This design was run with a modified .lib file in place of the original IHP SG13G2 PDK's. Gate delays, capacitances and power were changed (see the excerpt below), so these are not the results of the original IHP SG13G2. The PDK's .lef, .gds and wire RC files are unchanged.

[config.mk]
export PLATFORM = ihp-sg13g2
export DESIGN_NAME = seq_approx_divider
export DESIGN_NICKNAME = d
export VERILOG_FILES = /design/src/rtl/seq_div_pkg.sv /design/src/rtl/div_row.sv /design/src/rtl/seq_approx_divider.sv
export SDC_FILE = /design/constraint.sdc
export NUM_CORES = 1
export LEC_CHECK = 0
export BUFFER_PORTS_ARGS = -buffer_cell sg13g2_buf_1
export CORE_ASPECT_RATIO = 0.6
export CORE_MARGIN = 22
export CORE_UTILIZATION = 40
export DETAILED_ROUTE_END_ITERATION = 10
export GPL_TIMING_DRIVEN = 0
export LIB_FILES = /design/modified/sg13g2_stdcell_typ_1p20V_25C.lib
export PLACE_DENSITY = 0.57
export REMOVE_ABC_BUFFERS = 1
export SLEW_MARGIN = 20
export SYNTH_ARGS = -nofsm -noshare
export SYNTH_HDL_FRONTEND = slang
export SYNTH_SLANG_ARGS = --single-unit
[constraint.sdc]
create_clock -name clk -period 1.59 [get_ports clk]
set_input_delay 0.159 -clock clk [delete_from_list [all_inputs] [get_ports clk]]
set_output_delay 0.159 -clock clk [all_outputs]
set_load 0.01 [all_outputs]
[src/rtl/seq_div_pkg.sv]
// Shared types and bit-cell functions for the sequential restoring divider.
package seq_div_pkg;

  typedef enum logic [1:0] {IDLE, RUN, DONE} state_t;

  // Row `row` sits (w-1-row) steps before the final row; the approximate
  // region tapers by one LSB cell per step.
  function automatic logic [31:0] approx_cells(input int unsigned row,
                                               input int unsigned w,
                                               input int unsigned approx_bits);
    int unsigned steps;
    int unsigned n;
    logic [31:0] m;
    m     = '0;
    steps = w - 1 - row;
    n     = (approx_bits > steps) ? approx_bits - steps : 0;
    for (int unsigned b = 0; b < 32; b++) m[b] = (b < n);
    return m;
  endfunction

  function automatic logic exact_borrow(input logic a, input logic y, input logic bin);
    return (~a & bin) | (~a & y) | (y & bin);
  endfunction

  function automatic logic exact_rem(input logic a, input logic y, input logic bin,
                                     input logic qs);
    return qs ? (a ^ y ^ bin) : a;
  endfunction

  function automatic logic approx_borrow(input logic a, input logic y, input logic bin);
    return bin & (y | ~a);
  endfunction

  function automatic logic approx_rem(input logic a, input logic y, input logic bin,
                                      input logic qs);
    return a | (qs & (y ^ bin));
  endfunction

endpackage

[src/rtl/div_row.sv]
// One combinational subtract/restore row of the divider with per-bit approximate cells.
import seq_div_pkg::*;

module div_row #(
  parameter int W = 8
) (
  input  logic [W:0]   x,
  input  logic [W-1:0] y,
  input  logic [W-1:0] amask,
  output logic         qs,
  output logic [W-1:0] r
);

  logic [W:0] b;

  // The borrow chain must settle before qs is known, and every remainder
  // bit depends on qs, so the row is evaluated in two passes.
  always_comb begin
    b  = '0;
    r  = '0;
    for (int unsigned k = 0; k < W; k++)
      b[k+1] = amask[k] ? approx_borrow(x[k], y[k], b[k])
                        : exact_borrow(x[k], y[k], b[k]);
    qs = ~b[W] | x[W];
    for (int unsigned k = 0; k < W; k++)
      r[k] = amask[k] ? approx_rem(x[k], y[k], b[k], qs)
                      : exact_rem(x[k], y[k], b[k], qs);
  end

endmodule

[src/rtl/seq_approx_divider.sv]
// Iterative 2W/W restoring divider, one row per clock, with tapered approximate LSB cells.
import seq_div_pkg::*;

module seq_approx_divider #(
  parameter int W           = 8,
  parameter int APPROX_BITS = 2
) (
  input  logic           clk,
  input  logic           rst,
  input  logic           start,
  input  logic [2*W-1:0] dividend,
  input  logic [W-1:0]   divisor,
  input  logic           approx_en,
  output logic           ready,
  output logic           done,
  output logic [W-1:0]   quotient,
  output logic [W-1:0]   remainder,
  output logic           ovf
);

  localparam int CW = (W > 1) ? $clog2(W) : 1;

  state_t        state, state_n;
  logic [W-1:0]  rreg, dreg, yreg, qacc;
  logic          areg;
  logic [CW-1:0] cnt;
  logic [W-1:0]  hi, amask, row_r;
  logic          row_qs, accept, ovf_now, last;

  assign hi      = dividend[2*W-1:W];
  assign ready   = (state != RUN);
  assign accept  = ready & start;
  assign ovf_now = (hi >= divisor);
  assign last    = (state == RUN) && (cnt == CW'(W - 1));
  assign amask   = areg ? W'(approx_cells(32'(cnt), W, APPROX_BITS)) : '0;

  div_row #(.W(W)) u_row (
    .x     ({rreg, dreg[W-1]}),
    .y     (yreg),
    .amask (amask),
    .qs    (row_qs),
    .r     (row_r)
  );

  always_ff @(posedge clk) begin
    if (rst) state <= IDLE;
    else     state <= state_n;
  end

  always_comb begin
    state_n = state;
    case (state)
      IDLE, DONE: begin
        if (start)               state_n = ovf_now ? DONE : RUN;
        else if (state == DONE)  state_n = IDLE;
      end
      RUN:     if (last) state_n = DONE;
      default: state_n = IDLE;
    endcase
  end

  // Dividend bits are shifted out MSB-first and quotient bits shifted in at
  // the LSB, so after W rows row i's qs lands on bit W-1-i.
  always_ff @(posedge clk) begin
    if (rst) begin
      rreg      <= '0;
      dreg      <= '0;
      yreg      <= '0;
      qacc      <= '0;
      areg      <= 1'b0;
      cnt       <= '0;
      done      <= 1'b0;
      quotient  <= '0;
      remainder <= '0;
      ovf       <= 1'b0;
    end else begin
      done <= 1'b0;
      if (accept) begin
        rreg <= hi;
        dreg <= dividend[W-1:0];
        yreg <= divisor;
        areg <= approx_en;
        cnt  <= '0;
        qacc <= '0;
        if (ovf_now) begin
          quotient  <= '1;
          remainder <= hi;
          ovf       <= 1'b1;
          done      <= 1'b1;
        end
      end else if (state == RUN) begin
        rreg <= row_r;
        dreg <= {dreg[W-2:0], 1'b0};
        qacc <= {qacc[W-2:0], row_qs};
        cnt  <= cnt + 1'b1;
        if (last) begin
          quotient  <= {qacc[W-2:0], row_qs};
          remainder <= row_r;
          ovf       <= 1'b0;
          done      <= 1'b1;
        end
      end
    end
  end

endmodule

[ihp-sg13g2_excerpts/config.mk]
# From ihp-sg13g2/config.mk (excerpt)
# The design's config.mk overrides what is set with ?=.
export DONT_USE_CELLS += \
sg13g2_lgcp_1 \
sg13g2_sighold \
sg13g2_slgcp_1 \
sg13g2_dfrbp_2
export IO_PLACER_V ?= Metal2
export IO_PLACER_H ?= Metal3
export MIN_ROUTING_LAYER    ?= Metal2
export MAX_ROUTING_LAYER    ?= Metal5
[ihp-sg13g2_excerpts/tech.lef]
# From ihp-sg13g2/lef/sg13g2_tech.lef (excerpt)
LAYER Metal2
  TYPE ROUTING ;
  DIRECTION VERTICAL ;
  PITCH 0.48 ;
  WIDTH 0.20 ;
END Metal2
LAYER Metal3
  TYPE ROUTING ;
  DIRECTION HORIZONTAL ;
  PITCH 0.42 ;
  WIDTH 0.20 ;
END Metal3
LAYER Metal4
  TYPE ROUTING ;
  DIRECTION VERTICAL ;
  PITCH 0.48 ;
  WIDTH 0.20 ;
END Metal4
LAYER Metal5
  TYPE ROUTING ;
  DIRECTION HORIZONTAL ;
  PITCH 0.42 ;
  WIDTH 0.20 ;
END Metal5
# From ihp-sg13g2/lef/sg13g2_stdcell.lef (excerpt)
SITE CoreSite
  CLASS CORE ;
  SIZE 0.48 BY 3.78 ;
END CoreSite
[ihp-sg13g2_excerpts/setRC.tcl]
# From ihp-sg13g2/setRC.tcl (excerpt)
# Resistance in kohm and capacitance in pF, per um of wire. Final timing uses extracted values instead.
set_layer_rc -layer Metal2 -resistance 2.53519E-03 -capacitance 1.69121E-04
set_layer_rc -layer Metal3 -resistance 1.54329E-03 -capacitance 1.82832E-04
set_layer_rc -layer Metal4 -resistance 6.31424E-04 -capacitance 1.66454E-04
set_layer_rc -layer Metal5 -resistance 6.84051E-04 -capacitance 8.57431E-05
set_wire_rc -signal -resistance 2.07259E-03 -capacitance 1.73072E-04
set_wire_rc -clock -resistance 2.48603E-03 -capacitance 1.44812E-04
[ihp-sg13g2_excerpts/modified/cells.lib]
/* modified .lib (not the original values) */
/* Excerpt of the modified library that the flow read. Cells: for some kinds of gate, the type with
   the most instances after synthesis of run 1. It also covers part of the worst setup path after
   layout of run 1. Some of that path's arcs have their delay table, with only the index points near
   the path's slews and loads. The other tables are samples, cut to their first index points. Other
   cells, attributes and tables are omitted. */
/* /design/modified/sg13g2_stdcell_typ_1p20V_25C.lib (modified) */
library (sg13g2_stdcell_typ_1p20V_25C) {
  delay_model : table_lookup;
  capacitive_load_unit (1,pf);
  leakage_power_unit : "1pW";
  time_unit : "1ns";
  voltage_unit : "1V";
  nom_voltage : 1.2;
  power_lut_template (POWER_7x7ds1) {
    variable_1 : input_transition_time;
    variable_2 : total_output_net_capacitance;
  }
  lu_table_template (TIMING_DELAY_7x7ds1) {
    variable_1 : input_net_transition;
    variable_2 : total_output_net_capacitance;
  }
  power_lut_template (passive_POWER_7x1ds1) {
    variable_1 : input_transition_time;
  }
  cell (sg13g2_a21oi_1) {
    area : 9.072;
    cell_leakage_power : 175.15;
    pin (Y) {
      direction : "output";
      function : "!((A1*A2)+B1)";
      max_capacitance : 0.3;
    }
    pin (A1) {
      direction : "input";
      capacitance : 0.00232072;
      rise_capacitance : 0.00229916;
      fall_capacitance : 0.00234228;
    }
    pin (A2) {
      direction : "input";
      capacitance : 0.00234811;
      rise_capacitance : 0.00238378;
      fall_capacitance : 0.00231243;
    }
    pin (B1) {
      direction : "input";
      capacitance : 0.00221628;
      rise_capacitance : 0.00227058;
      fall_capacitance : 0.002162;
    }
  }
  cell (sg13g2_a21oi_2) {
    area : 14.5152;
    pin (Y) {
      direction : "output";
      function : "!((A1*A2)+B1)";
      max_capacitance : 0.6;
      timing () {
        related_pin : "A2";
        timing_sense : negative_unate;
        timing_type : combinational;
        cell_fall (TIMING_DELAY_7x7ds1) {
          index_1 ("0.0966, 0.174, 0.3294");
          index_2 ("0.001, 0.0468, 0.078");
          values ( \
            "0.0542734, 0.138496, 0.189569", \
            "0.0684429, 0.163988, 0.217174", \
            "0.0879191, 0.206087, 0.265443" \
          );
        }
      }
    }
    pin (A1) {
      direction : "input";
      capacitance : 0.00447604;
      rise_capacitance : 0.00443374;
      fall_capacitance : 0.00451833;
    }
    pin (A2) {
      direction : "input";
      capacitance : 0.00468182;
      rise_capacitance : 0.00475195;
      fall_capacitance : 0.00461168;
    }
    pin (B1) {
      direction : "input";
      capacitance : 0.00434288;
      rise_capacitance : 0.00445187;
      fall_capacitance : 0.00423389;
    }
  }
  cell (sg13g2_and2_1) {
    area : 9.072;
    cell_leakage_power : 178.893;
    pin (X) {
      direction : "output";
      function : "(A*B)";
      max_capacitance : 0.3;
    }
    pin (A) {
      direction : "input";
      capacitance : 0.00193235;
      rise_capacitance : 0.00193372;
      fall_capacitance : 0.00193096;
    }
    pin (B) {
      direction : "input";
      capacitance : 0.00192745;
      rise_capacitance : 0.00196802;
      fall_capacitance : 0.00188688;
    }
  }
  cell (sg13g2_and3_2) {
    area : 12.7008;
    pin (X) {
      direction : "output";
      function : "(A*B*C)";
      max_capacitance : 0.6;
      timing () {
        related_pin : "A";
        timing_sense : positive_unate;
        timing_type : combinational;
        cell_rise (TIMING_DELAY_7x7ds1) {
          index_1 ("0.0186, 0.0966, 0.174");
          index_2 ("0.001, 0.0468, 0.078");
          values ( \
            "0.131109, 0.234748, 0.288302", \
            "0.171623, 0.276042, 0.329208", \
            "0.203754, 0.310002, 0.363326" \
          );
        }
      }
    }
    pin (A) {
      direction : "input";
      capacitance : 0.00194139;
      rise_capacitance : 0.00193855;
      fall_capacitance : 0.00194422;
    }
    pin (B) {
      direction : "input";
      capacitance : 0.00191821;
      rise_capacitance : 0.00195383;
      fall_capacitance : 0.00188259;
    }
    pin (C) {
      direction : "input";
      capacitance : 0.00192116;
      rise_capacitance : 0.00196533;
      fall_capacitance : 0.00187699;
    }
  }
  cell (sg13g2_buf_1) {
    area : 7.2576;
    cell_leakage_power : 155.547;
    pin (X) {
      direction : "output";
      function : "A";
      max_capacitance : 0.3;
      timing () {
        related_pin : "A";
        timing_sense : positive_unate;
        timing_type : combinational;
        cell_rise (TIMING_DELAY_7x7ds1) {
          index_1 ("0.0186, 0.0966, 0.174");
          index_2 ("0.001, 0.0234");
          values ( \
            "0.056162, 0.130306", \
            "0.093761, 0.168628", \
            "0.11728, 0.19298" \
          );
        }
      }
    }
    pin (A) {
      direction : "input";
      capacitance : 0.00181071;
      rise_capacitance : 0.00183418;
      fall_capacitance : 0.00178724;
    }
  }
  cell (sg13g2_dfrbpq_1) {
    area : 48.9888;
    cell_leakage_power : 883.193;
    pin (Q) {
      direction : "output";
      function : "IQ";
      max_capacitance : 0.3;
      timing () {
        related_pin : "CLK";
        timing_sense : non_unate;
        timing_type : rising_edge;
        cell_rise (TIMING_DELAY_7x7ds1) {
          index_1 ("0.0186, 0.0966");
          index_2 ("0.001, 0.0234, 0.039");
          values ( \
            "0.114108, 0.161736, 0.193357", \
            "0.141535, 0.189582, 0.221288" \
          );
        }
      }
    }
    pin (CLK) {
      direction : "input";
      capacitance : 0.00232653;
      rise_capacitance : 0.00249425;
      fall_capacitance : 0.00213085;
      internal_power () {
        rise_power (passive_POWER_7x1ds1) {
          index_1 ("0.0186, 0.0966, 0.174");
          values ( \
            "0.0102735, 0.00991427, 0.00993882" \
          );
        }
      }
    }
    pin (D) {
      direction : "input";
      capacitance : 0.00119248;
      rise_capacitance : 0.00118401;
      fall_capacitance : 0.00120096;
    }
    pin (RESET_B) {
      direction : "input";
      capacitance : 0.00427279;
      rise_capacitance : 0.00428114;
      fall_capacitance : 0.00426584;
    }
    ff (IQ,IQN) {
      clear : "RESET_B'";
      clocked_on : "CLK";
      next_state : "D";
    }
  }
  cell (sg13g2_inv_1) {
    area : 5.4432;
    cell_leakage_power : 103.325;
    pin (Y) {
      direction : "output";
      function : "!(A)";
      max_capacitance : 0.3;
      timing () {
        related_pin : "A";
        timing_sense : negative_unate;
        timing_type : combinational;
        cell_rise (TIMING_DELAY_7x7ds1) {
          index_1 ("0.0186, 0.0966, 0.174");
          index_2 ("0.001, 0.0234");
          values ( \
            "0.0259115, 0.10697", \
            "0.0501901, 0.160498", \
            "0.0623187, 0.202898" \
          );
        }
      }
    }
    pin (A) {
      direction : "input";
      capacitance : 0.00266673;
      rise_capacitance : 0.00271486;
      fall_capacitance : 0.00261861;
    }
  }
  cell (sg13g2_mux2_1) {
    area : 18.144;
    cell_leakage_power : 487.751;
    pin (X) {
      direction : "output";
      function : "(!S*A0)+(S*A1)";
      max_capacitance : 0.3;
      timing () {
        related_pin : "A0";
        timing_sense : positive_unate;
        timing_type : combinational;
        cell_rise (TIMING_DELAY_7x7ds1) {
          index_1 ("0.0186, 0.0966, 0.174");
          index_2 ("0.001, 0.0234");
          values ( \
            "0.0878716, 0.166418", \
            "0.127371, 0.206288", \
            "0.154251, 0.234161" \
          );
        }
      }
    }
    pin (A0) {
      direction : "input";
      capacitance : 0.00278055;
      rise_capacitance : 0.00282301;
      fall_capacitance : 0.00273808;
    }
    pin (A1) {
      direction : "input";
      capacitance : 0.00288461;
      rise_capacitance : 0.0029269;
      fall_capacitance : 0.00284232;
    }
    pin (S) {
      direction : "input";
      capacitance : 0.00505031;
      rise_capacitance : 0.00509659;
      fall_capacitance : 0.00500403;
    }
  }
  cell (sg13g2_nand2_1) {
    area : 7.2576;
    cell_leakage_power : 116.181;
    pin (Y) {
      direction : "output";
      function : "!(A*B)";
      max_capacitance : 0.3;
      timing () {
        related_pin : "A";
        timing_sense : negative_unate;
        timing_type : combinational;
        cell_rise (TIMING_DELAY_7x7ds1) {
          index_1 ("0.0186, 0.0966, 0.174");
          index_2 ("0.001, 0.0234");
          values ( \
            "0.0211277, 0.0807801", \
            "0.0406462, 0.120447", \
            "0.0503867, 0.151876" \
          );
        }
      }
      internal_power () {
        related_pin : "B";
        rise_power (POWER_7x7ds1) {
          index_1 ("0.0186, 0.0966, 0.174");
          index_2 ("0.001, 0.0234, 0.039");
          values ( \
            "0.00184142, 0.0019807, 0.0019574", \
            "0.00169741, 0.0018522, 0.0018571", \
            "0.00180724, 0.00179398, 0.00182901" \
          );
        }
      }
    }
    pin (A) {
      direction : "input";
      capacitance : 0.00277049;
      rise_capacitance : 0.00281053;
      fall_capacitance : 0.00273045;
    }
    pin (B) {
      direction : "input";
      capacitance : 0.002859;
      rise_capacitance : 0.00297219;
      fall_capacitance : 0.00274579;
    }
  }
  cell (sg13g2_nor2_1) {
    area : 7.2576;
    cell_leakage_power : 162.53;
    pin (Y) {
      direction : "output";
      function : "!(A+B)";
      max_capacitance : 0.3;
    }
    pin (A) {
      direction : "input";
      capacitance : 0.00331434;
      rise_capacitance : 0.00328328;
      fall_capacitance : 0.00334541;
    }
    pin (B) {
      direction : "input";
      capacitance : 0.00318178;
      rise_capacitance : 0.00326212;
      fall_capacitance : 0.00310142;
    }
  }
  cell (sg13g2_nor3_2) {
    area : 16.3296;
    pin (Y) {
      direction : "output";
      function : "!(A+B+C)";
      max_capacitance : 0.6;
      timing () {
        related_pin : "A";
        timing_sense : negative_unate;
        timing_type : combinational;
        cell_rise (TIMING_DELAY_7x7ds1) {
          index_1 ("0.0186, 0.0966");
          index_2 ("0.001, 0.0468");
          values ( \
            "0.0670276, 0.263532", \
            "0.0910948, 0.289796" \
          );
        }
      }
      timing () {
        related_pin : "B";
        timing_sense : negative_unate;
        timing_type : combinational;
        cell_fall (TIMING_DELAY_7x7ds1) {
          index_1 ("0.0186, 0.0966, 0.174");
          index_2 ("0.001, 0.0468");
          values ( \
            "0.0249564, 0.0758763", \
            "0.050892, 0.120873", \
            "0.0653727, 0.155228" \
          );
        }
      }
    }
    pin (A) {
      direction : "input";
      capacitance : 0.00627806;
      rise_capacitance : 0.00620636;
      fall_capacitance : 0.00634976;
    }
    pin (B) {
      direction : "input";
      capacitance : 0.00626946;
      rise_capacitance : 0.00626766;
      fall_capacitance : 0.00627125;
    }
    pin (C) {
      direction : "input";
      capacitance : 0.00607332;
      rise_capacitance : 0.00626003;
      fall_capacitance : 0.00588659;
    }
  }
  cell (sg13g2_o21ai_1) {
    area : 9.072;
    cell_leakage_power : 238.083;
    pin (Y) {
      direction : "output";
      function : "!((A1+A2)*B1)";
      max_capacitance : 0.3;
      timing () {
        related_pin : "A2";
        timing_sense : negative_unate;
        timing_type : combinational;
        cell_rise (TIMING_DELAY_7x7ds1) {
          index_1 ("0.0186, 0.0966, 0.174");
          index_2 ("0.001, 0.0234, 0.039");
          values ( \
            "0.043278, 0.160109, 0.239565", \
            "0.0650441, 0.186474, 0.26619", \
            "0.0803211, 0.212228, 0.292268" \
          );
        }
      }
      internal_power () {
        related_pin : "B1";
        rise_power (POWER_7x7ds1) {
          index_1 ("0.0186, 0.0966, 0.174");
          index_2 ("0.001, 0.0234");
          values ( \
            "0.00146722, 0.00191215", \
            "0.00133435, 0.00170767", \
            "0.00146281, 0.00158234" \
          );
        }
      }
    }
    pin (A1) {
      direction : "input";
      capacitance : 0.0028321;
      rise_capacitance : 0.00290991;
      fall_capacitance : 0.00275429;
    }
    pin (A2) {
      direction : "input";
      capacitance : 0.0028061;
      rise_capacitance : 0.00296313;
      fall_capacitance : 0.00264907;
    }
    pin (B1) {
      direction : "input";
      capacitance : 0.00269609;
      rise_capacitance : 0.00277168;
      fall_capacitance : 0.0026205;
    }
  }
  cell (sg13g2_or4_1) {
    area : 14.5152;
    cell_leakage_power : 187.405;
    pin (X) {
      direction : "output";
      function : "(A+B+C+D)";
      max_capacitance : 0.3;
      timing () {
        related_pin : "A";
        timing_sense : positive_unate;
        timing_type : combinational;
        cell_rise (TIMING_DELAY_7x7ds1) {
          index_1 ("0.0186, 0.0966");
          index_2 ("0.001, 0.0234");
          values ( \
            "0.075656, 0.153654", \
            "0.123906, 0.201732" \
          );
        }
      }
    }
    pin (A) {
      direction : "input";
      capacitance : 0.00217379;
      rise_capacitance : 0.00218486;
      fall_capacitance : 0.00216273;
    }
    pin (B) {
      direction : "input";
      capacitance : 0.00209761;
      rise_capacitance : 0.00212709;
      fall_capacitance : 0.00206813;
    }
    pin (C) {
      direction : "input";
      capacitance : 0.00207009;
      rise_capacitance : 0.00211291;
      fall_capacitance : 0.00202727;
    }
    pin (D) {
      direction : "input";
      capacitance : 0.00200112;
      rise_capacitance : 0.00208872;
      fall_capacitance : 0.00191353;
    }
  }
  cell (sg13g2_tiehi) {
    area : 7.2576;
    cell_leakage_power : 102.777;
    pin (L_HI) {
      direction : "output";
      function : "1";
    }
  }
  cell (sg13g2_xnor2_1) {
    area : 14.5152;
    cell_leakage_power : 387.586;
    pin (Y) {
      direction : "output";
      function : "!(A^B)";
      max_capacitance : 0.3;
      timing () {
        related_pin : "A";
        timing_sense : non_unate;
        timing_type : combinational;
        cell_rise (TIMING_DELAY_7x7ds1) {
          index_1 ("0.0186, 0.0966");
          index_2 ("0.001, 0.0234");
          values ( \
            "0.056028, 0.192007", \
            "0.0843959, 0.22514" \
          );
        }
      }
    }
    pin (A) {
      direction : "input";
      capacitance : 0.00416012;
      rise_capacitance : 0.00418469;
      fall_capacitance : 0.00413556;
    }
    pin (B) {
      direction : "input";
      capacitance : 0.00376535;
      rise_capacitance : 0.00378111;
      fall_capacitance : 0.00374959;
    }
  }
}
The following results are with the modified .lib, not the original.
# After elaboration in Yosys (flattened, before gate mapping)
# Index checks and enable logic that the tools add are counted.
[classes]
eq_ne = 7
n_mux = 51
shift = 0
n_lt_le_gt_ge = 10
n_div = 0
add_sub_neg = 3
n_mul = 0
n_reduce_logical = 8
bitwise_logic = 99
[op_table]
columns = ["cell", "n"]
rows = [
  ["3-bit by 32-bit < comparator with 1-bit output, first input constant", 4],
  ["8-bit 2-to-1 mux", 13],
  ["1-bit by 32-bit < comparator with 1-bit output, first input constant", 2],
  ["2-bit by 32-bit < comparator with 1-bit output, first input constant", 2],
  ["1-bit AND", 38],
  ["2-bit by 32-bit > comparator with 1-bit output, first input constant", 1],
  ["1-bit 2-to-1 mux", 32],
  ["32-bit 2-to-1 mux", 1],
  ["1-bit OR", 30],
  ["1-bit XOR", 22],
  ["1-bit NOT", 9],
  ["8-bit greater-or-equal comparator", 1],
  ["2-bit 2-to-1 mux", 4],
  ["3-bit by 4-bit subtractor with 5-bit output, first input constant", 1],
  ["2-bit by 1-bit != test with 1-bit output, second input constant", 2],
  ["2-bit one-hot mux with 2 select lines", 1],
  ["2-bit nonzero test", 2],
  ["2-bit OR reduction", 2],
  ["3-bit by 3-bit subtractor with 4-bit output, first input constant", 1],
  ["3-bit by 1-bit adder with 3-bit output, second input constant", 1],
  ["3-bit equality test, second input constant", 1],
  ["3-bit != test, second input constant", 1],
  ["3-bit AND reduction", 1],
  ["2-bit by 1-bit equality test with 1-bit output, second input constant", 1],
  ["5 further kinds", 5],
]
[word_totals]
mem_bits_rw = 0
romBits = 0
memories = 0
in_bits = 28
latch_bits = 0
reg_bits = 55

# Longest topological paths before layout
# Gate-level depths: netlist of run 1.
[logic_depth]
word_depth = 42
depth_mapped = 12

# By module
# From an unflattened synthesis of run 1, not the netlist that was laid out.
[unflattened]
cells_unflattened = 397
hier_area_um2 = 5992.8
[by_module_without_submodules]
columns = ["module", "cells_per_inst", "seq_area_each_um2", "n_inst", "area_each_um2"]
rows = [
  ["seq_approx_divider", 306, 2694.4, 1, 5053.1],
  ["div_row", 91, 0.0, 1, 939.7],
]

# Worst setup path before layout of run 1
# Ideal clock, no wire load.
[synth_timing]
kind = "register -> register"
startpoint = "register cnt[1]"
endpoint = "register rreg[0]"
path_stages_with_launch = 12
setup_time_ps = 87
n_path_buf = 2
slack_ps = 248
required_ps = 1503
arrival_time_ps = 1255
path_cell_list = "dfrbpq_1 buf_8 nand4_1 and3_1 a221oi_1 o21ai_1 a22oi_1 buf_8 nor4_2 nor3_2 and4_1 nor3_2"
[synth_between]
elab_chain_len = 41
elab_cells_between_ends = 64
classes_between = "add/sub: 2; order compare: 9; mux: 14; bitwise: 39"
[synth_rtl]
columns = ["element", "line", "source"]
rows = [
  ["start: declaration", "seq_approx_divider.sv:26", "logic [CW-1:0] cnt;"],
  ["start signal: assignment", "seq_approx_divider.sv:95", "cnt <= cnt + 1'b1;"],
  ["3-bit by 3-bit subtractor with 4-bit output *", "seq_div_pkg.sv:15", "steps = w - 1 - row;"],
  ["2-bit by 32-bit > comparator with 1-bit output or 3-bit by 4-bit subtractor with 5-bit output (tied branches)", "seq_div_pkg.sv:16", "n = (approx_bits > steps) ? approx_bits - steps : 0;"],
  ["32-bit 2-to-1 mux *", "seq_div_pkg.sv:16", ""],
  ["1-bit by 32-bit < comparator with 1-bit output", "seq_div_pkg.sv:17", "for (int unsigned b = 0; b < 32; b++) m[b] = (b < n);"],
  ["8-bit 2-to-1 mux *", "seq_approx_divider.sv:35", "assign amask = areg ? W'(approx_cells(32'(cnt), W, APPROX_BITS)) : '0;"],
  ["1-bit 2-to-1 mux", "div_row.sv:22", "b[k+1] = amask[k] ? approx_borrow(x[k], y[k], b[k])"],
  ["1-bit AND", "seq_div_pkg.sv:22", "return (~a & bin) | (~a & y) | (y & bin);"],
  ["1-bit OR (2 in series)", "seq_div_pkg.sv:22", ""],
  ["[24 not listed]", "n/a", ""],
  ["1-bit 2-to-1 mux", "div_row.sv:22", ""],
  ["1-bit NOT", "div_row.sv:24", "qs = ~b[W] | x[W];"],
  ["1-bit OR", "div_row.sv:24", ""],
  ["1-bit AND", "seq_div_pkg.sv:36", "return a | (qs & (y ^ bin));"],
  ["1-bit OR", "seq_div_pkg.sv:36", ""],
  ["1-bit 2-to-1 mux *", "div_row.sv:26", "r[k] = amask[k] ? approx_rem(x[k], y[k], b[k], qs)"],
  ["8-bit 2-to-1 mux *", "seq_approx_divider.sv:91", "end else if (state == RUN) begin"],
  ["8-bit 2-to-1 mux *", "seq_approx_divider.sv:78", "if (accept) begin"],
  ["end signal: assignment", "seq_approx_divider.sv:79", "rreg <= hi;"],
  ["end signal: assignment", "seq_approx_divider.sv:92", "rreg <= row_r;"],
  ["end: declaration", "seq_approx_divider.sv:24", "logic [W-1:0] rreg, dreg, yreg, qacc;"],
]
# Mark *: on every way between the ends. The rest lies on a longest branch, timed or not. The select of a mux whose other input is x is not followed.
# A chain may end at the register's enable or synchronous reset.

# Worst setup path after layout of run 1
# Ends and elaborated chain as after synthesis.

# The excerpt's cells in the synthesized netlist of run 1
[synth_cells_by_type]
columns = ["cell_type", "n", "area_um2"]
rows = [
  ["dfrbpq_1", 55, 2694.4],
  ["nand2_1", 53, 384.7],
  ["o21ai_1", 48, 435.5],
  ["a21oi_1", 42, 381.0],
  ["nor2_1", 37, 268.5],
  ["inv_1", 23, 125.2],
  ["buf_1", 22, 159.7],
  ["mux2_1", 9, 163.3],
  ["and2_1", 7, 63.5],
  ["or4_1", 5, 72.6],
  ["xnor2_1", 5, 72.6],
  ["nor3_2", 3, 49.0],
  ["a21oi_2", 1, 14.5],
  ["and3_2", 1, 12.7],
  ["tiehi", 1, 7.3],
  ["types not in the excerpt (21)", 138, 1513.1],
  ["total", 450, 6417.4],
]

# Slew, load and delay along the final worst setup path of run 1
# Extracted parasitics: loads include the wires, and delays are computed at the effective capacitance, not at the whole load.
[layout_launch]
kind = "register -> register"
launch_clk_at_ns = 0.1933
[layout_arcs]
columns = ["cell_type", "arc", "edge_in_out", "input_wire_delay_ns", "input_slew_ns", "load_cap_pF", "cell_delay_ns", "out_arrival_ns"]
rows = [
  ["dfrbpq_1", "CLK -> Q", "rise -> rise", 0.0000, 0.0354, 0.0277, 0.1765, 0.3698],
  ["and3_2", "A -> X", "rise -> rise", 0.0001, 0.0863, 0.0168, 0.2020, 0.5719],
  ["nor3_2", "B -> Y", "rise -> fall", 0.0003, 0.0689, 0.0162, 0.0626, 0.6348],
  ["o21ai_1", "A2 -> Y", "fall -> rise", 0.0002, 0.0542, 0.0110, 0.1064, 0.7413],
  ["a21oi_2", "A2 -> Y", "rise -> fall", 0.0002, 0.1050, 0.0140, 0.0800, 0.8214],
  ["o21ai_1", "A2 -> Y", "fall -> rise", 0.0002, 0.0513, 0.0254, 0.1814, 1.0030],
  ["nor4_2", "C -> Y", "rise -> fall", 0.0002, 0.2036, 0.0223, 0.1169, 1.1201],
  ["nor3_2", "A -> Y", "fall -> rise", 0.0004, 0.0840, 0.0313, 0.2181, 1.3386],
  ["and4_1", "A -> X", "rise -> rise", 0.0004, 0.2181, 0.0085, 0.2426, 1.5816],
  ["nor3_2", "B -> Y", "rise -> fall", 0.0001, 0.0719, 0.0042, 0.0471, 1.6288],
]
[layout_path_end]
arrival_time_ns = 1.6288
required_ns = 1.7035
slack_ns = 0.0747

The following results are with the modified .lib, not the original.
==> results of run 1 <==
[power by group]
part	internal [mW]	switching, mW
registers	1.86	0.0525
logic	0.313	0.364
clock network	0.577	0.319
[worst paths after layout]
path | cells after the start | slack (ps) | start | to
worst max-delay path | 9 | 70 | cnt[1]$_SDFFE_PP0P_ | rreg[0]$_SDFFE_PP0P_
worst min-delay path | 3 | 110 | approx_en | areg$_SDFFE_PP0P_
worst max register to register | 9 | 70 | cnt[1]$_SDFFE_PP0P_ | rreg[0]$_SDFFE_PP0P_
worst min register to register | 2 | 210 | remainder[4]$_SDFFE_PP0P_ | remainder[4]$_SDFFE_PP0P_
[stage by stage]
stage | TNS [ps] | util | instance area (um^2)
2_1_floorplan | -16540 | - | 6385
3_3_place_gp | -68490 | 0.4356 | 6719
3_5_place_dp | -30380 | 0.4545 | 7009
4_1_cts | 0 | 0.4766 | 7350
5_1_grt | -32.67 | 0.4865 | 7503
6_report | 0 | 0.4865 | 7503
[cells by family (layout without fill, tap and decap cells)]
family / Yosys count / in the layout / share of synthesized area
buffers and inverters: 67 / 131 / 0.08793
AO/OA/AOI/OAI: 107 / 107 / 0.1631
flip-flops: 55 / 55 / 0.4199
other: 1 / 55 / 0.001131
XOR/XNOR: 8 / 8 / 0.01809
multiplexers: 9 / 9 / 0.02545
AND/OR/NAND/NOR: 203 / 203 / 0.2844
[cell usage in the layout, fill, tap and decap left out, types with 4 or more instances in the layout]
| cell type | instances |
|---|---|
| or2_1 | 5 |
| nor2_1 | 36 |
| tiehi | 55 |
| or4_1 | 5 |
| mux2_1 | 9 |
| nor4_1 | 5 |
| dfrbpq_1 | 54 |
| and2_1 | 6 |
| nand4_1 | 7 |
| nor3_2 | 4 |
| a21oi_1 | 42 |
| buf_8 | 16 |
| inv_1 | 23 |
| a221oi_1 | 10 |
| o21ai_1 | 48 |
| nor2b_1 | 9 |
| nor3_1 | 23 |
| nand2b_1 | 15 |
| nand3_1 | 19 |
| nand2_1 | 50 |
| buf_1 | 81 |
| xnor2_1 | 5 |
| buf_4 | 6 |
[layout make-up]
class / count / area (um^2) / area share
Multi-Input combinational cell: 327 / 3175 / 0.4232
Sequential cell: 55 / 2696 / 0.3594
Timing Repair Buffer: 96 / 858.2 / 0.1144
Tie cell: 55 / 399.2 / 0.05320
Clock buffer: 9 / 212.3 / 0.02830
Inverter: 25 / 156.0 / 0.02080
Clock inverter: 1 / 5.443 / 0.0007255
[critical path, cell delays in order (launching register included)]
cell and delay [ps]:
dfrbpq_1 180, and3_2 200, nor3_2 60, o21ai_1 110, a21oi_2 80, o21ai_1 180, nor4_2 120, nor3_2 220
and4_1 240, nor3_2 50
[state kept, by name, indices dropped and copies added, names as in the netlist]
signal,count
state,2
areg,1
cnt,3
done,1
quotient,8
ovf,1
yreg,8
qacc,7
dreg,8
remainder,8
rreg,8
[layer usage]
metal   track usage  wire [um]
Metal5            0          0
Metal4     0.001850        453
Metal3       0.1291       7549
Metal2       0.1406       6640
[timing repair]
action,in CTS,in global routing
resized for setup,33,13
setup buffers,3,11
setup endpoints to repair,43,25
pin swaps,3,15
hold endpoints to repair,0,0
==> impl_metrics.py, run 1 <==
metrics = {
    "run_status": {
        "run_status": "finished clean",
    },
    "yosys": {
        "synth_sequential_area_ratio": 0.4199,
        "synthesized_cell_area_um2": 6418,
        "yosys-top-cells-area": "dfrbpq_1, o21ai_1, nand2_1",
        "avgSynthCellArea_um2": 14.26,
        "predominant_post_synthesis_flop_cell": "dfrbpq_1",
        "postSynthRegisterBits": 55,
        "yosys_warnings": 1,
        "post-synth-top-area-fraction": 0.4199,
        "library_cell_with_the_largest_summed_area_after_synthesis": "dfrbpq_1",
        "yosysMostFrequentCell": "dfrbpq_1",
        "ys_top_cells_by_count": "dfrbpq_1, nand2_1, o21ai_1",
        "netlist-cell-type-count": 36,
        "syn-instance-count": 450,
    },
    "pwr": {
        "p_leak_nw": 900.5,
        "design_power_total_mw": 3.486,
        "irDropWorstVdd_v": 0.004639,
        "pwr_cell_area_nw_per_um2": 464.7,
    },
    "place": {
        "place_worst_setup_slack_ps": -1439,
        "numPlacedInstances": 548,
        "dp_hpwl_um": 11600,
        "gp_routability_congestion": 0.5150,
        "portBuffers": 46,
    },
    "layout": {
        "layout-area-overhead-vs-synth_pct": 16.91,
        "antenna_cells": 0,
        "layout.cells.non_filler": 568,
        "fill_cells": 971,
        "drive_gt1_frac": 0.07394,
        "design.final.nets": 597,
    },
    "route": {
        "vias": 3383,
        "routed_via_density": 5.956,
        "drt_pass1_iterations": 4,
        "ant_nets": 0,
        "dr.first_iter.drc_count": 174,
        "detail_route.wirelength_um": 14640,
        "detail_route.wl_per_cell_um": 25.78,
        "drc": 0,
    },
    "clocking": {
        "cts-htree-levels": 3,
        "tritoncts": "built",
        "root_buffer": "buf_8",
        "ctsHoldBuffers": 0,
        "clkSinkCount": 55,
        "cts-buffers-inserted": 9,
        "insertion_delay_ps": 200,
        "cts.path.max_buffers": 2,
        "clkTransAtPathRegs_ps": 40,
    },
    "floorplanning": {
        "rows": 25,
        "placeableCoreArea_um2": 15420,
        "ioPinCount": 47,
        "die_height_um": 142.1,
        "starting_density_of_the_core": 0.4161,
        "tapCellCount": 0,
        "die_w_um": 207.5,
        "die_area_um2": 29490,
    },
    "global_route": {
        "number_of_antenna_violations_at_the_first_check_in_global_routing": 0,
        "grt_max_degree": 9,
        "grt.total_usage": 0.06766,
        "grt_pass1_wl_um": 22580,
        "global_route.overflow_total": 0,
        "grt_pass1_vias": 3526,
    },
    "sta": {
        "final.period_utilization": 0.9530,
        "grt_setup_unrepaired": "yes",
        "max_slew_margin": 0.9051,
        "finalSetupViolCount": 0,
        "final_worst_clock_skew_ps": 4.571,
        "fanout_violations": 0,
        "final.hold.worst_slack_ps": 108.7,
        "final-max-slew-violation-count": 0,
        "fmax_mhz": 659.9,
        "setup_slack_ps": 74.68,
        "finalCriticalPeriod_ps": 1515,
        "worst-slew-pin-transition_ps": 238.0,
        "finalHoldViolCount": 0,
    },
    "hold_path": {
        "hold_path.class": "in -> reg",
    },
    "worst_setup_path": {
        "critical_path_arrival_ps": 1630,
        "start_kind": "flip-flop",
        "critPathRequiredTime_ps": 1700,
        "worst_setup_path_end_kind": "flip-flop",
        "timing_worst_setup_path_type": "reg -> reg",
        "critPathMaxFanout": 7,
    },
    "run": {
        "max_cap_viol_count": 0,
    },
}
Note: power is estimated with default switching activity, not from simulation.
==> run 2: changes to the inputs <==
--- a/config.mk
+++ b/config.mk
@@ -14,5 +14,4 @@
 export LIB_FILES = /design/modified/sg13g2_stdcell_typ_1p20V_25C.lib
 export PLACE_DENSITY = 0.57
-export REMOVE_ABC_BUFFERS = 1
 export SLEW_MARGIN = 20
 export SYNTH_ARGS = -nofsm -noshare
==> constraint.sdc (replaced) <==
create_clock -name clk -period 1.59 [get_ports clk]
set_input_delay 0.159 -clock clk [delete_from_list [all_inputs] [get_ports clk]]
set_output_delay 0.159 -clock clk [all_outputs]
set_load 0.005 [all_outputs]
The following results are with the modified .lib, not the original.
==> run 2 against run 1 <==
Effect of this change:
- hold slack better by 16 ps
- first-iteration DRC count up 16%
- clock power down 2.5%
==> impl_metrics.py, run 2 (synthesis gave the netlist of run 1 again) <==
metrics = {
    "run_status": {
        "run_status": "finished clean",
    },
    "layout": {
        "drive_gt1_frac": 0.09748,
        "post_layout_utilization_of_the_core": 0.5034,
        "fill_cells": 955,
        "layout_common_cells": "buf_1, tiehi, dfrbpq_1",
        "layout.cells.non_filler": 595,
        "layout-area-overhead-vs-synth_pct": 20.98,
        "design.final.nets": 624,
        "layout.cells.most_common": "buf_1",
        "antenna_cells": 0,
    },
    "worst_setup_path": {
        "critical_path.cell_chain": "buf_8, nand4_1, and3_1, a221oi_1, o21ai_1, a22oi_1, buf_8, nor4_2, nor3_2, buf_1, and4_1, nor3_2",
        "critPathMaxFanout": 5,
        "worst_setup_path_end_kind": "flip-flop",
        "worst_path_largest_cell_delay_ps": 200,
        "timing_worst_setup_path_type": "reg -> reg",
        "critical_path_arrival_ps": 1690,
        "start_kind": "flip-flop",
        "critPathRequiredTime_ps": 1700,
        "cpMaxStageDelayCell": "and4_1",
    },
    "pwr": {
        "pwr_cell_area_nw_per_um2": 457.1,
        "combinational_group_share_of_total_power": 0.218,
        "p_sw_mw": 0.7387,
        "design_power_total_mw": 3.549,
        "cellInternalPower_mw": 2.809,
        "p_leak_nw": 881.2,
        "irDropWorstVdd_v": 0.005923,
        "power.share.switching": 0.2082,
        "share_clk_of_total_power": 0.247,
        "power.share.sequential": 0.535,
    },
    "clocking": {
        "root_buffer": "buf_8",
        "ctsHoldBuffers": 0,
        "cts.path.max_buffers": 2,
        "cts-htree-levels": 3,
        "clkTransAtPathRegs_ps": 40,
        "tritoncts": "built",
        "cts-buffers-inserted": 9,
        "clkSinkCount": 55,
        "insertion_delay_ps": 190,
    },
    "route": {
        "routed-wl-metal3_um": 8551,
        "metal2Wirelength_um": 7232,
        "drc": 0,
        "detail_route.wirelength_um": 16250,
        "ant_nets": 0,
        "drt_pass1_iterations": 4,
        "routed_via_density": 5.903,
        "detail_route.wl_per_cell_um": 27.32,
        "dr.first_iter.drc_count": 201,
        "vias": 3512,
        "metal4RoutedLength_um": 325,
        "routed.top_layer": "Metal5",
    },
    "sta": {
        "final.hold.worst_slack_ps": 124.2,
        "finalCriticalPeriod_ps": 1581,
        "max_slew_margin": 0.8990,
        "finalSetupViolCount": 0,
        "worst-slew-pin-transition_ps": 253.2,
        "final-max-slew-violation-count": 0,
        "fmax_mhz": 632.5,
        "fanout_violations": 0,
        "grt_setup_unrepaired": "yes",
        "final.period_utilization": 0.9944,
        "finalHoldViolCount": 0,
        "fin_tns_setup_ps": 0,
        "final_worst_clock_skew_ps": 4.924,
    },
    "place": {
        "portBuffers": 44,
        "gp_routability_congestion": 0.4992,
        "numPlacedInstances": 573,
        "dp_hpwl_um": 13330,
    },
    "floorplanning": {
        "starting_density_of_the_core": 0.4161,
        "die_height_um": 142.1,
        "tapCellCount": 0,
        "die_area_um2": 29490,
        "ioPinCount": 47,
        "rows": 25,
        "die_w_um": 207.5,
        "placeableCoreArea_um2": 15420,
    },
    "run": {
        "max_cap_viol_count": 0,
    },
    "global_route": {
        "grt_max_degree": 9,
        "grt.total_usage": 0.07516,
        "grt_pass1_vias": 3702,
        "global_route.overflow_total": 0,
        "number_of_antenna_violations_at_the_first_check_in_global_routing": 0,
        "grt_pass1_wl_um": 24650,
    },
    "hold_path": {
        "hold_path.class": "in -> reg",
    },
}
## run 2: power by group through the flow
stage / Clock (mW) / Sequential (mW) / Combinational [mW]
after floorplan: 0 / 1.90 / 0.478
after global placement: 0 / 1.91 / 0.662
after detailed placement: 0 / 1.91 / 0.701
after CTS: 0.893 / 1.89 / 0.719
after global routing: 0.935 / 1.91 / 0.849
final: 0.875 / 1.90 / 0.774
## run 2: timing repair
action                     in CTS  in global routing
resized for setup              14                 20
setup buffers                   2                 13
setup endpoints to repair      39                 32
pin swaps                       3                 21
## run 2: area by class of cell
| type | count | area (um^2) | area share |
|---|---|---|---|
| buffer | 40 | 451.8 | 0.05819 |
| clock buffer | 9 | 212.3 | 0.02734 |
| clock inverter | 1 | 5.443 | 0.0007011 |
| inverter | 25 | 145.2 | 0.01870 |
| multi-input combinational | 327 | 3199 | 0.4120 |
| sequential | 55 | 2698 | 0.3475 |
| tie | 55 | 399.2 | 0.05141 |
| timing repair buffer | 83 | 653.2 | 0.08413 |
## run 2: final timing paths
check / cells after the start / start / endpoint / slack, ps
worst min register to register: 2 / remainder[2]$_SDFFE_PP0P_ / remainder[2]$_SDFFE_PP0P_ / 210
worst max-delay path: 12 / cnt[0]$_SDFFE_PP0P_ / rreg[0]$_SDFFE_PP0P_ / 9
worst max register to register: 12 / cnt[0]$_SDFFE_PP0P_ / rreg[0]$_SDFFE_PP0P_ / 9
worst min-delay path: 3 / approx_en / areg$_SDFFE_PP0P_ / 120
## run 2: per-stage QoR
| step | area (um^2) | worst slack [ps] |
|---|---|---|
| 3_5_place_dp | 7310 | -668.2 |
| 3_3_place_gp | 7129 | -128.8 |
| 2_1_floorplan | 6809 | 248.0 |
| 4_1_cts | 7582 | 3.340 |
| 6_report | 7764 | 8.903 |
| 5_1_grt | 7764 | -67.37 |
## run 2: routing by layer
layer,GRT usage,vias to the layer above
Metal4,0,13
Metal3,0.1469,99
Metal2,0.1523,1574
Metal5,0.001071,-
Metal1,-,1826
## run 2: worst max-delay path: cells and delay by family, from the launching register on
family	cells	cell delay, ps
buffers and inverters	3	320
AOI/OAI and AO/OA	3	310
and+or+nand+nor	6	740
DFF	1	130
==> run 3: changes to the inputs <==
- PLACE_DENSITY: 0.57 -> 0.59
- clock period: 1.59 -> 1.4 ns (I/O delays scaled with it)
The following results are with the modified .lib, not the original.
==> run 3 against run 2 <==
Effect of this change:
- the run now ends with negative setup slack unresolved
- clock power rose by 15%
- hold slack lost 24 ps
- via count increased by 1.8%
- clock skew increased by 2.7 ps
- register-to-register slack lost 200 ps
- largest cell class unchanged
- sequential cell count is the same
- non-clock buffer count increased by 14
==> impl_metrics.py, run 3 (synthesis gave the netlist of run 1 again) <==
metrics = {
    "route": {
        "detail_route.wirelength_um": 16520,
        "vias": 3575,
        "ant_nets": 0,
        "dr.first_iter.drc_count": 248,
        "detail_route.wl_per_cell_um": 27.12,
        "drt_pass1_iterations": 4,
        "routed_via_density": 5.870,
        "drc": 0,
    },
    "floorplanning": {
        "tapCellCount": 0,
        "die_height_um": 142.1,
        "ioPinCount": 47,
        "die_w_um": 207.5,
        "placeableCoreArea_um2": 15420,
        "die_area_um2": 29490,
        "rows": 25,
        "starting_density_of_the_core": 0.4161,
    },
    "clocking": {
        "insertion_delay_ps": 200,
        "cts-htree-levels": 3,
        "cts.path.max_buffers": 2,
        "root_buffer": "buf_8",
        "tritoncts": "built",
        "cts-buffers-inserted": 9,
        "clkSinkCount": 55,
        "clkTransAtPathRegs_ps": 40,
    },
    "global_route": {
        "number_of_antenna_violations_at_the_first_check_in_global_routing": 0,
        "grt_max_degree": 9,
        "grt.total_usage": 0.07523,
        "global_route.overflow_total": 0,
        "grt_pass1_vias": 3719,
        "grt_pass1_wl_um": 24650,
    },
    "sta": {
        "final_worst_clock_skew_ps": 7.663,
        "fin_tns_setup_ps": -1268,
        "finalSetupViolCount": 16,
        "grt_setup_unrepaired": "yes",
        "setup_slack_ps": -192.1,
        "finalCriticalPeriod_ps": 1592,
        "fmax_mhz": 628.1,
        "final.period_utilization": 1.137,
        "final-max-slew-violation-count": 0,
        "worst-slew-pin-transition_ps": 234.2,
        "fanout_violations": 0,
        "finalHoldViolCount": 0,
        "max_slew_margin": 0.9066,
    },
    "layout": {
        "post_layout_utilization_of_the_core": 0.5100,
        "antenna_cells": 0,
        "layout-area-overhead-vs-synth_pct": 22.56,
        "layout.cells.non_filler": 609,
        "layout_common_cells": "buf_1, tiehi, nand2_1",
        "layout.cells.most_common": "buf_1",
        "drive_gt1_frac": 0.1084,
        "design.final.nets": 638,
    },
    "worst_setup_path": {
        "start_kind": "flip-flop",
        "critical_path_arrival_ps": 1700,
        "worst_path_largest_cell_delay_ps": 180,
        "crit_path_frequent_cell": "o21ai_1",
        "worstPathBufferInverterCount": 3,
        "critical_path.cell_chain": "and3_2, nor3_2, o21ai_1, a21oi_2, o21ai_1, buf_8, nor4_2, buf_2, nor3_2, buf_1, a221oi_1, o21ai_1",
        "crit_family": "compound AO/OA/AOI/OAI gates",
        "critPathMaxFanout": 6,
        "timing_worst_setup_path_type": "reg -> reg",
        "cpMaxStageDelayCell": "and3_2",
        "critPathRequiredTime_ps": 1500,
        "worst_setup_path_end_kind": "flip-flop",
    },
    "pwr": {
        "pwr_cell_area_nw_per_um2": 520.4,
        "p_leak_nw": 875.1,
        "design_power_total_mw": 4.093,
        "irDropWorstVdd_v": 0.006403,
    },
    "place": {
        "gp_routability_congestion": 0.4994,
        "portBuffers": 44,
        "numPlacedInstances": 573,
        "place_worst_setup_slack_ps": -825.0,
        "dp_hpwl_um": 13300,
    },
    "run_status": {
        "failed_checks": "negative setup slack",
        "run_status": "finished with violations",
    },
    "run": {
        "max_cap_viol_count": 0,
    },
    "hold_path": {
        "hold_path.class": "in -> reg",
    },
}
[run 3: cell count changes in the layout (fill, tap and decap cells not counted), sizes merged]
cell,change
buf,+14
[run 3: area by class of cell]
cell class	count	area, um^2
tie	55	399.2
clock inverter	1	5.443
multi-input combinational	327	3190
sequential	55	2705
clock buffer	9	212.3
timing repair buffer	99	792.9
fill	943	7557
inverter	25	145.2
buffer	38	415.5
[run 3: final timing paths]
path	startpoint	endpoint	slack (ps)	depth (start not counted)
worst max-delay path	cnt[1]$_SDFFE_PP0P_	remainder[0]$_SDFFE_PP0P_	-190	12
worst max register to register	cnt[1]$_SDFFE_PP0P_	remainder[0]$_SDFFE_PP0P_	-190	12
worst min register to register	remainder[4]$_SDFFE_PP0P_	remainder[4]$_SDFFE_PP0P_	210	2
worst min-delay path	approx_en	areg$_SDFFE_PP0P_	100	3
[run 3: per-layer routing]
layer   up-vias  wire (um)  part of all wire  GRT usage
Metal5        -        225             0.014   0.002262
Metal4        9        543             0.033  0.0001542
Metal3      116       8686              0.53     0.1463
Metal2     1601       7063              0.43     0.1517
Metal1     1849          -                 -          -
[run 3: timing repair]
| item | CTS | global route |
|---|---|---|
| setup buffers | 19 | 11 |
| setup endpoints to repair | 46 | 40 |
| pin swaps | 31 | 23 |
| hold endpoints to repair | 0 | 0 |
| resized for setup | 36 | 9 |
| hold buffers | 0 | 0 |
[run 3: per-stage QoR]
step | hold WS, ps | area [um^2]
2_1_floorplan | 199.8 | 6809
3_3_place_gp | 203.8 | 7129
3_5_place_dp | 202.8 | 7310
4_1_cts | 90.79 | 7760
5_1_grt | 91.65 | 7865
6_report | 100.6 | 7865
[run 3: worst reg2reg max path, stage delays in order (launching register included)]
cell and delay [ps]:
dfrbpq_2 160, and3_2 180, nor3_2 50, o21ai_1 180, a21oi_2 100, o21ai_1 100
buf_8 110, nor4_2 40, buf_2 120, nor3_2 180, buf_1 140, a221oi_1 80
o21ai_1 80
[run 3: power breakdown]
part,switching (mW),internal [mW]
Combinational,0.475,0.458
Sequential,0.0394,2.11
Clock,0.351,0.655
Total,0.865,3.23
